**config.mk**
```make
export PLATFORM = asap7
export DESIGN_NAME = cigar_rle
export DESIGN_NICKNAME = d
export VERILOG_FILES = /design/src/rtl/cigar_rle.sv
export SDC_FILE = /design/constraint.sdc
export NUM_CORES = 1
export LEC_CHECK = 0
export BUFFER_PORTS_ARGS = -buffer_cell BUFx2_ASAP7_75t_R
export CAP_MARGIN = 0
export CORE_MARGIN = 2.5
export CORE_UTILIZATION = 34
export CORNER = WC
export CTS_BUF_LIST = BUFx8_ASAP7_75t_R BUFx16f_ASAP7_75t_R
export CTS_CLUSTER_DIAMETER = 40
export DETAILED_ROUTE_END_ITERATION = 12
export PLACE_DENSITY = 0.7
export SETUP_SLACK_MARGIN = 10.0
export SYNTH_ARGS = -nofsm -noshare
export SYNTH_HDL_FRONTEND = slang
export SYNTH_SLANG_ARGS = --single-unit
```
**constraint.sdc**
```tcl
# times in ps, capacitances in fF
create_clock -name clk -period 1070 [get_ports clk]
set_input_delay 0 -clock clk [delete_from_list [all_inputs] [get_ports clk]]
set_output_delay 0 -clock clk [all_outputs]
set_load 2 [all_outputs]
```
**src/rtl/cigar_rle.sv**
```systemverilog
`default_nettype none
// ============================================================================
//  Module   : cigar_rle
//  Purpose  : Run-length encodes a reverse-ordered compact traceback CIGAR
//             vector into (op, len, last) runs over a valid/ready stream.
//  Revision : 1.0
// ============================================================================
module cigar_rle #(
    parameter int MAX_WAVEFRONT_LEN     = 256,
    parameter int LOG_MAX_WAVEFRONT_LEN = 8
) (
    input  logic                               clk,
    input  logic                               rst,
    input  logic                               start,
    input  logic [2*MAX_WAVEFRONT_LEN-1:0]     cigar_flat,
    input  logic [LOG_MAX_WAVEFRONT_LEN-1:0]   num_compact,
    output logic                               out_valid,
    input  logic                               out_ready,
    output logic [1:0]                         out_op,
    output logic [LOG_MAX_WAVEFRONT_LEN:0]     out_len,
    output logic                               out_last,
    output logic                               busy,
    output logic                               done
);

    localparam int LW = LOG_MAX_WAVEFRONT_LEN;

    localparam logic [1:0] c_IDLE   = 2'd0;
    localparam logic [1:0] c_SCAN   = 2'd1;
    localparam logic [1:0] c_EMIT   = 2'd2;
    localparam logic [1:0] c_FINISH = 2'd3;

    localparam logic [1:0]    c_OP_SKIP = 2'b11;
    localparam logic [LW-1:0] c_ONE_IDX = 1;
    localparam logic [LW:0]   c_ONE_LEN = 1;

    logic [1:0]    r_state;
    logic [1:0]    w_next_state;
    logic [LW-1:0] r_idx;
    logic [LW-1:0] r_remaining;
    logic [LW:0]   r_run_len;
    logic [1:0]    r_run_op;
    logic          r_last;

    logic [1:0]    w_op;
    logic          w_skip;
    logic          w_break;
    logic          w_final;
    logic [LW:0]   w_run_len_next;

    assign w_op    = cigar_flat[{r_idx, 1'b0} +: 2];
    assign w_skip  = (w_op == c_OP_SKIP);
    // A break leaves the current entry unconsumed so it seeds the next run.
    assign w_break = !w_skip && (r_run_len != '0) && (w_op != r_run_op);
    assign w_final = (r_remaining == c_ONE_IDX);
    assign w_run_len_next = w_skip ? r_run_len : (r_run_len + c_ONE_LEN);

    always_ff @(posedge clk) begin
        if (rst) begin
            r_state <= c_IDLE;
        end else begin
            r_state <= w_next_state;
        end
    end

    always_comb begin
        w_next_state = r_state;
        case (r_state)
            c_IDLE: begin
                if (start) begin
                    w_next_state = (num_compact == '0) ? c_FINISH : c_SCAN;
                end
            end
            c_SCAN: begin
                if (w_break) begin
                    w_next_state = c_EMIT;
                end else if (w_final) begin
                    w_next_state = (w_run_len_next != '0) ? c_EMIT : c_FINISH;
                end
            end
            c_EMIT: begin
                if (out_ready) begin
                    w_next_state = r_last ? c_FINISH : c_SCAN;
                end
            end
            default: begin
                w_next_state = c_IDLE;
            end
        endcase
    end

    always_ff @(posedge clk) begin
        if (rst) begin
            r_idx       <= '0;
            r_remaining <= '0;
            r_run_len   <= '0;
            r_run_op    <= '0;
            r_last      <= 1'b0;
        end else begin
            case (r_state)
                c_IDLE: begin
                    if (start) begin
                        r_idx       <= num_compact - c_ONE_IDX;
                        r_remaining <= num_compact;
                        r_run_len   <= '0;
                        r_last      <= 1'b0;
                    end
                end
                c_SCAN: begin
                    if (w_break) begin
                        r_last <= 1'b0;
                    end else begin
                        r_idx       <= r_idx - c_ONE_IDX;
                        r_remaining <= r_remaining - c_ONE_IDX;
                        r_run_len   <= w_run_len_next;
                        r_last      <= w_final;
                        if (!w_skip) begin
                            r_run_op <= w_op;
                        end
                    end
                end
                c_EMIT: begin
                    if (out_ready) begin
                        r_run_len <= '0;
                    end
                end
                default: begin
                end
            endcase
        end
    end

    always_comb begin
        out_valid = (r_state == c_EMIT);
        out_op    = (r_state == c_EMIT) ? r_run_op : 2'b00;
        out_len   = (r_state == c_EMIT) ? r_run_len : '0;
        out_last  = (r_state == c_EMIT) && r_last;
        busy      = (r_state != c_IDLE);
        done      = (r_state == c_FINISH);
    end

endmodule
`default_nettype wire

```
==> summary.txt, run 1 <==
DRT
-----------------------------------------------------------------------------------------------
Vias post-DR .....................................................................       14,400
Avg WL per Cell ..................................................................      3.40 µm
Starting DRT DRC Count ...........................................................          464
Wl on M2 .........................................................................      1980 µm
Post-route DRC violation count ...................................................            0
First-pass detailed-route iteration total ........................................            4
Number of routed nets with antenna violations ....................................            0
M4 wirelength from detailed routing ..............................................       981 µm
Via-to-Cell Ratio ................................................................         7.96
Final wirelength .................................................................      6160 µm
Routed length on M3 ..............................................................      2450 µm
Highest metal layer with signal wires ............................................           M7

HOLD PATH
-----------------------------------------------------------------------------------------------
Cell depth of the worst hold path ................................................            3
Hold endpoint .................................................................... r_remaining[1]$_SDFFE_PP0P_
Worst Hold Class ................................................................. primary input to flip-flop
Beginning of the worst hold path ................................................. num_compact[1]

TIMING
-----------------------------------------------------------------------------------------------
Unrepaired setup endpoints after global routing ..................................        false
Final worst-path cycle share .....................................................        0.943
Max-Slew Margin vs Limit .........................................................       0.0407
Final sum of negative setup slack ................................................         0 ps
Fin. Hold Viols ..................................................................            0
Final Max Slew Viols .............................................................            0
Largest clock skew in the final design ...........................................      3.18 ps
Final min period .................................................................      1009 ps
Peak clock frequency supported by timing .........................................      991 MHz
Actual slew at the worst max-slew pin ............................................       307 ps
Final Hold Slack .................................................................      12.0 ps
Final setup violation count ......................................................            0

SYNTH
-----------------------------------------------------------------------------------------------
Synth top area cells ............................................................. AO21x1, AND2x2, OA211x2
Simple logic cell fraction of the synthesized area ...............................        0.337
Flip-flop cell with the highest count after synthesis ............................     DFFHQNx1
YS warnings ......................................................................            1
Netlist Area Pre-Place ...........................................................      124 µm²
Adder-cell share of the synthesized area .........................................            0
Compound-Gate Fraction of Synth Area .............................................        0.456
Async SR Flop Fraction ...........................................................            0
Flip-flop and latch count after synthesis ........................................           30
Synth Instances ..................................................................        1,223
Largest family of logic cells by synthesized area ................................ compound AO/OA/AOI/OAI gates
Portion of synthesized cell area occupied by the leading cell type ...............        0.134
Post-synthesis net count .........................................................        1,747
Sequential-to-total area share from yosys stat ...................................       0.0708
Cell type contributing the most total cell area after synthesis ..................       AO21x1
Post-synthesis xor/xnor area fraction ............................................       0.0169
Unique masters post-synth ........................................................           38
Mean area per synthesized cell ...................................................    0.101 µm²

LAYOUT
-----------------------------------------------------------------------------------------------
Number of diodes added for antenna fixing ........................................            0
Post-layout net count ............................................................        2,197
Fillers ..........................................................................        1,934
Number of standard cells in the final layout excluding fillers ...................        1,812
Layout cell share with drive strength beyond 1 ...................................        0.588
Sequential cell area .............................................................     8.79 µm²
Footprint of the multi-input gates ...............................................      100 µm²
Layout area overhead .............................................................        30.1%
Commonest cells after routing, fill and taps aside ............................... BUFx2, AO21x1, AND2x2, OA211x2, INVx1
Commonest non-fill, non-tap cell in the layout ...................................        BUFx2

CLOCK TREE
-----------------------------------------------------------------------------------------------
Clock input transition at the sequential cells of the worst setup and hold paths .        22 ps
Number of H-tree branching levels ................................................            2
Clock root buffer ................................................................        BUFx8
TritonCTS clock tree .............................................................         done
Number of clock buffers inserted by TritonCTS ....................................            5
Max Root-Sink Buffers ............................................................            2
Number of clock sinks seen by CTS ................................................           30
Post-CTS Setup Bufs ..............................................................            0
Worst-skew pair later-pin latency ................................................        67 ps

FLOORPLAN
-----------------------------------------------------------------------------------------------
Initial core utilization .........................................................        0.349
Row cnt ..........................................................................           69
Height of the die ................................................................      24.1 µm
Number of top-level pins .........................................................          539
Core ar. .........................................................................      354 µm²
Die extent in x ..................................................................      24.1 µm
Area of the die ..................................................................      579 µm²

PLACED DESIGN
-----------------------------------------------------------------------------------------------
Detailed-placement wirelength estimate ...........................................      5210 µm
Routability congestion estimate from global placement ............................        0.624
Cells after DPL ..................................................................        1,803
Count of buffers from port buffering .............................................          538

CRITICAL PATH
-----------------------------------------------------------------------------------------------
Required time reported for the critical path endpoint ............................      1117 ps
FF-to-FF Start ................................................................... r_idx[0]$_SDFFE_PP0P_
R2R Path End ..................................................................... r_idx[0]$_SDFFE_PP0P_
Capturing element type of the critical path ......................................    flip-flop
Maximum fanout along the worst path ..............................................          103
Setup Crit Path Kind ............................................................. flip-flop to flip-flop
Worst Setup Start Kind ...........................................................    flip-flop
Length in cells of the worst reg-to-reg path .....................................           12
Endpoint arrival time on the critical path .......................................      1056 ps
Startpoint of the worst setup timing path ........................................ r_idx[0]$_SDFFE_PP0P_
Reg2reg setup slack ..............................................................        61 ps

POWER
-----------------------------------------------------------------------------------------------
Power consumption ................................................................   0.000700 W
Maximum VDD drop .................................................................      1.72 mV
Power per cell area ..............................................................  4350 mW/mm²
Pleak ............................................................................      1870 nW

GLOBAL ROUTING
-----------------------------------------------------------------------------------------------
GRT Overall Usage ................................................................        0.120
Pin count of the biggest net entering global routing .............................          104
Total congestion overflow ........................................................            0
Global-route wire length before repair ...........................................      8500 µm
Number of global-route vias before repair ........................................       13,000

OUTCOME
-----------------------------------------------------------------------------------------------
Run status .......................................................................    completed

RUN
-----------------------------------------------------------------------------------------------
MaxCap Viol Count ................................................................            0

[logic make-up after synthesis]
group | after synthesis
xor+xnor | 13
compound gates | 493
buf+inv | 222
simple gates | 465
flops | 30
[per-layer routing]
| metal | track usage | up-vias |
|---|---|---|
| M1 | - | 5313 |
| M2 | 0.242 | 7360 |
| M3 | 0.206 | 1386 |
| M4 | 0.0653 | 361 |
| M5 | 0.0803 | 8 |
| M6 | 0 | 4 |
| M7 | 0 | - |
[timing repair]
action,in CTS,in global routing
endpoints found under the hold margin,1,0
gates resized for setup,0,0
setup endpoints to repair,0,0
hold buffers,1,0
[flip-flops by register name (all words and copies together) (netlist names)]
| signal | cells |
|---|---|
| r_idx | 8 |
| r_last | 1 |
| r_remaining | 8 |
| r_run_len | 9 |
| r_run_op | 2 |
| r_state | 2 |
[worst max path at each step]
stage                                        endpoint  cells after the start
after floorplan             r_run_len[0]$_SDFFE_PP0P_                     16
after detailed placement  r_remaining[6]$_SDFFE_PP0P_                     12
after CTS                       r_idx[0]$_SDFFE_PP0P_                     12
after global routing            r_idx[0]$_SDFFE_PP0P_                     12
final                           r_idx[0]$_SDFFE_PP0P_                     12
after global placement    r_remaining[6]$_SDFFE_PP0P_                     12
[synth_stat cells (all sizes together), types with 3 or more instances]
library cell / instances
AO21: 189
AND2: 181
BUF: 129
OA211: 107
INV: 93
AND3: 88
NAND2: 78
AOI22: 69
OR2: 39
AOI21: 37
DFFHQN: 30
NOR2: 25
OA33: 24
OA21: 22
OR3: 18
AND4: 16
OA31: 12
AO32: 11
XNOR2: 10
OR4: 9
OAI21: 8
NAND3: 6
AOI211: 5
AO22: 4
XOR2: 3
[worst max-delay path, stage by stage (launching register included)]
cell	delay (ps)
DFFHQNx3	117
BUFx5	88
OR2x2	83
OA211x2	43
AOI21x1	15
AND3x1	29
OA33x2	69
NAND3x1	31
AND4x1	99
XNOR2x2	80
OA211x2	98
NOR2x1	86
AO32x1	69
[per-stage QoR]
step / setup WS [ps] / area, µm² / utilization
6_report: 60.6 / 161 / 0.454
5_1_grt: 62.2 / 161 / 0.454
4_1_cts: 106 / 161 / 0.454
3_5_place_dp: 107 / 159 / 0.450
3_3_place_gp: 116 / 159 / 0.450
2_1_floorplan: 302 / 124 / -
[layout make-up]
| cell class | instances | share of cell area |
|---|---|---|
| Clock inverter | 2 | 0.000635 |
| Inverter | 93 | 0.0259 |
| Clock buffer | 6 | 0.00653 |
| Tap cell | 138 | 0.0250 |
| Timing Repair Buffer | 572 | 0.265 |
| Sequential cell | 30 | 0.0547 |
| Multi-Input combinational cell | 971 | 0.623 |
[report_power, final]
part | internal (W) | switching [W] | leakage, nW | total [W]
Sequential | 0.0000423 | 0.0000137 | 82.3 | 0.0000561
Clock | 0.0000152 | 0.00000989 | 20.9 | 0.0000251
Combinational | 0.000302 | 0.000315 | 1770 | 0.000619
No activity file was read; power rests on OpenSTA's default activity.
==> run 2, diff against run 1 <==
- ABC_AREA: unset -> 1
- CORE_ASPECT_RATIO: unset -> 1.5
- PLACE_DENSITY: 0.7 -> 0.66
==> run 2 against run 1 <==
Sequential power grew 28%. Register-to-register slack gained 24 ps. Cell count grew 26%. First-iteration DRC count shrank 27%.
==> summary.txt, run 2 <==
LAYOUT
-----------------------------------------------------------------------------------------------
Commonest cells after routing, fill and taps aside ............................... BUFx2, AOI21x1, OAI21x1, NAND2x1, INVx1
Flip-flop count of the largest register after layout .............................            9   unchanged
Number of diodes added for antenna fixing ........................................            0   unchanged
Layout area overhead .............................................................        19.6%
Commonest non-fill, non-tap cell in the layout ...................................        BUFx2
Largest Register .................................................................    r_run_len
Largest registers ................................................................ r_run_len (9), r_idx (8), r_remaining (8)
Post-layout net count ............................................................        2,602   +18%
Number of standard cells in the final layout excluding fillers ...................        2,279   +26%
Layout cell share with drive strength beyond 1 ...................................        0.347   -0.241
Fillers ..........................................................................        2,655   +37%

PLACED DESIGN
-----------------------------------------------------------------------------------------------
Count of buffers from port buffering .............................................          538   unchanged
Routability congestion estimate from global placement ............................        0.615   -1.4%
Detailed-placement wirelength estimate ...........................................      5810 µm   +11%
Cells after DPL ..................................................................        2,263   +26%
Minimum setup slack after placement ..............................................      99.5 ps   -7.33 ps

FLOORPLAN
-----------------------------------------------------------------------------------------------
Height of the die ................................................................      32.5 µm   +35%
Area of the die ..................................................................      756 µm²   +31%
Initial core utilization .........................................................        0.347   -0.00212
Number of top-level pins .........................................................          539   unchanged
Row cnt ..........................................................................          100   +45%
Die extent in x ..................................................................      23.3 µm   -3.1%
Core ar. .........................................................................      493 µm²   +39%

CLOCK TREE
-----------------------------------------------------------------------------------------------
Count of hold buffers inserted by post-cts repair ................................            8   +7
Number of clock buffers inserted by TritonCTS ....................................            5   unchanged
Max Root-Sink Buffers ............................................................            2   unchanged
Number of H-tree branching levels ................................................            2   unchanged
Number of clock sinks seen by CTS ................................................           30   unchanged
Clock root buffer ................................................................        BUFx8
Count of cells resized by post-cts repair ........................................            0   unchanged
Clock input transition at the sequential cells of the worst setup and hold paths .        22 ps   about the same
Post-CTS Setup Bufs ..............................................................            0   unchanged
TritonCTS clock tree .............................................................         done
Worst-skew pair later-pin latency ................................................        67 ps   about the same

TIMING
-----------------------------------------------------------------------------------------------
Final min period .................................................................       986 ps   -23.9 ps
Final sum of negative setup slack ................................................         0 ps   unchanged
Final worst-path cycle share .....................................................        0.921   -0.0224
Fin. Hold Viols ..................................................................            0   unchanged
Final setup violation count ......................................................            0   unchanged
Actual slew at the worst max-slew pin ............................................       286 ps   -20.5 ps
Largest clock skew in the final design ...........................................      3.21 ps   +0.0316 ps
Max-Slew Margin vs Limit .........................................................        0.105   +0.0642
Setup slack after layout .........................................................      84.5 ps   +23.9 ps
Peak clock frequency supported by timing .........................................     1010 MHz   +2.4%
Final Max Slew Viols .............................................................            0   unchanged
Unrepaired setup endpoints after global routing ..................................        false

SYNTH
-----------------------------------------------------------------------------------------------
Synth top area cells ............................................................. AOI21x1, OAI21x1, NAND2x1
Unique masters post-synth ........................................................           35   -7.9%
Sequential-to-total area share from yosys stat ...................................       0.0512   -0.0196
Async SR Flop Fraction ...........................................................            0   unchanged
Synth Instances ..................................................................        1,623   +33%
Cell type contributing the most total cell area after synthesis ..................      AOI21x1
Post-synthesis net count .........................................................        2,147   +23%
Portion of synthesized cell area occupied by the leading cell type ...............        0.251   +0.117
Most used standard cell by instance count after synthesis ........................      AOI21x1
Flip-flop cell with the highest count after synthesis ............................     DFFHQNx1
YS warnings ......................................................................            1   unchanged
Mean area per synthesized cell ...................................................    0.105 µm²   +4.2%
Flip-flop and latch count after synthesis ........................................           30   unchanged
Netlist Area Pre-Place ...........................................................      171 µm²   +38%
Commonest cells in the synthesized netlist ....................................... AOI21x1, OAI21x1, NAND2x1

OUTCOME
-----------------------------------------------------------------------------------------------
Run status .......................................................................    completed

GLOBAL ROUTING
-----------------------------------------------------------------------------------------------
Pin count of the biggest net entering global routing .............................           70   -33%
GRT Overall Usage ................................................................        0.104   -0.0160
Total congestion overflow ........................................................            0   unchanged
Global-route wire length before repair ...........................................      9570 µm   +13%
Number of global-route vias before repair ........................................       15,300   +17%

DRT
-----------------------------------------------------------------------------------------------
Routed length on M3 ..............................................................      2900 µm   +18%
Avg WL per Cell ..................................................................      3.00 µm   -12%
Wl on M2 .........................................................................      2200 µm   +11%
Final wirelength .................................................................      6830 µm   +11%
First-pass detailed-route iteration total ........................................            4   unchanged
Starting DRT DRC Count ...........................................................          338   -27%
Vias post-DR .....................................................................       16,400   +13%
Post-route DRC violation count ...................................................            0   unchanged
M4 wirelength from detailed routing ..............................................      1030 µm   +4.9%
Via-to-Cell Ratio ................................................................         7.18   -9.9%
Number of routed nets with antenna violations ....................................            0   unchanged

CRITICAL PATH
-----------------------------------------------------------------------------------------------
Capturing element type of the critical path ......................................    flip-flop
Maximum fanout along the worst path ..............................................           61   -41%
Worst Setup Start Kind ...........................................................    flip-flop
Endpoint arrival time on the critical path .......................................      1030 ps   -26 ps
Setup Crit Path Kind ............................................................. flip-flop to flip-flop
Required time reported for the critical path endpoint ............................      1114 ps   -3 ps

POWER
-----------------------------------------------------------------------------------------------
Power per cell area ..............................................................  5050 mW/mm²   +16%
Maximum VDD drop .................................................................      1.54 mV   -10%
Pleak ............................................................................      2160 nW   +15%
Power consumption ................................................................    0.00103 W   +47%

RUN
-----------------------------------------------------------------------------------------------
MaxCap Viol Count ................................................................            0   unchanged

HOLD PATH
-----------------------------------------------------------------------------------------------
Worst Hold Class ................................................................. primary input to flip-flop

run 2: changes by cell type in the layout (fill, tap and decap cells not counted), moves of 69 or more:
cell,previous run,this run
INVx1,91,177
AOI21x1,37,368
NAND2x1,78,267
OA211x2,107,0
AOI22x1,69,0
AND2x2,181,51
OAI21x1,8,294
AO21x1,189,51
NOR2x1,25,105
run 2: logic make-up after synthesis:
group                  count (synthesis)  share of synthesized area
XOR/XNOR                              16                     0.0152
AND/OR/NAND/NOR                      489                      0.264
buffers and inverters                323                      0.156
AO/OA/AOI/OAI                        765                      0.514
flip-flops                            30                     0.0512
run 2: path summary, 6_finish.rpt:
check,depth (start not counted),from,end,slack [ps]
max,18,r_idx[0]$_SDFFE_PP0P_,r_remaining[0]$_SDFFE_PP0P_,84
min,2,rst,r_run_len[3]$_SDFFE_PP0P_,6
max reg2reg,18,r_idx[0]$_SDFFE_PP0P_,r_remaining[0]$_SDFFE_PP0P_,84
min reg2reg,2,r_run_op[1]$_SDFFE_PP0P_,r_run_op[1]$_SDFFE_PP0P_,111
run 2: layout make-up:
type / count / area [µm²] / area share
multi-input cells: 1270 / 136 / 0.663
flip-flops and latches: 30 / 8.89 / 0.0435
clock inverters: 1 / 0.0583 / 0.000285
repair buffers: 584 / 43.8 / 0.214
inverters: 187 / 8.95 / 0.0438
clock buffers: 7 / 1.37 / 0.00671
well taps: 200 / 5.83 / 0.0285
run 2: layer usage:
layer,global-route usage,share of wire
M5,0.0604,0.10
M6,0,0
M4,0.0524,0.15
M3,0.194,0.42
M7,0,0
M2,0.204,0.32
run 2: worst max-delay path: stages, from the launching register on:
cell,delay [ps]
DFFHQNx3,158
CKINVDCx16,58
BUFx3,92
OA21x2,56
OAI21x1,18
AOI21x1,37
NOR2x1,33
NOR2x1,26
OAI21x1,19
AOI21x1,27
OAI21x1,33
NAND2x1,52
NAND2x2,47
NAND2x2,42
AOI21x1,35
AOI21x1,24
BUFx3,92
OAI21x1,36
AOI21x1,29
run 2: power breakdown:
group | internal [W] | total [W] | switching, W
logic | 0.000340 | 0.000930 | 0.000588
registers | 0.0000460 | 0.0000717 | 0.0000256
clock network | 0.0000200 | 0.0000303 | 0.0000103
total | 0.000406 | 0.00103 | 0.000624
run 2: per-stage QoR:
stage | utilization | hold WS [ps] | instance area [µm²]
finish | 0.415 | 5.81 | 204
global route | 0.415 | 6.85 | 204
CTS | 0.415 | 2.64 | 204
detailed placement | 0.411 | 48.6 | 202
global placement | 0.411 | 46.9 | 202
floorplan | - | 21.7 | 171
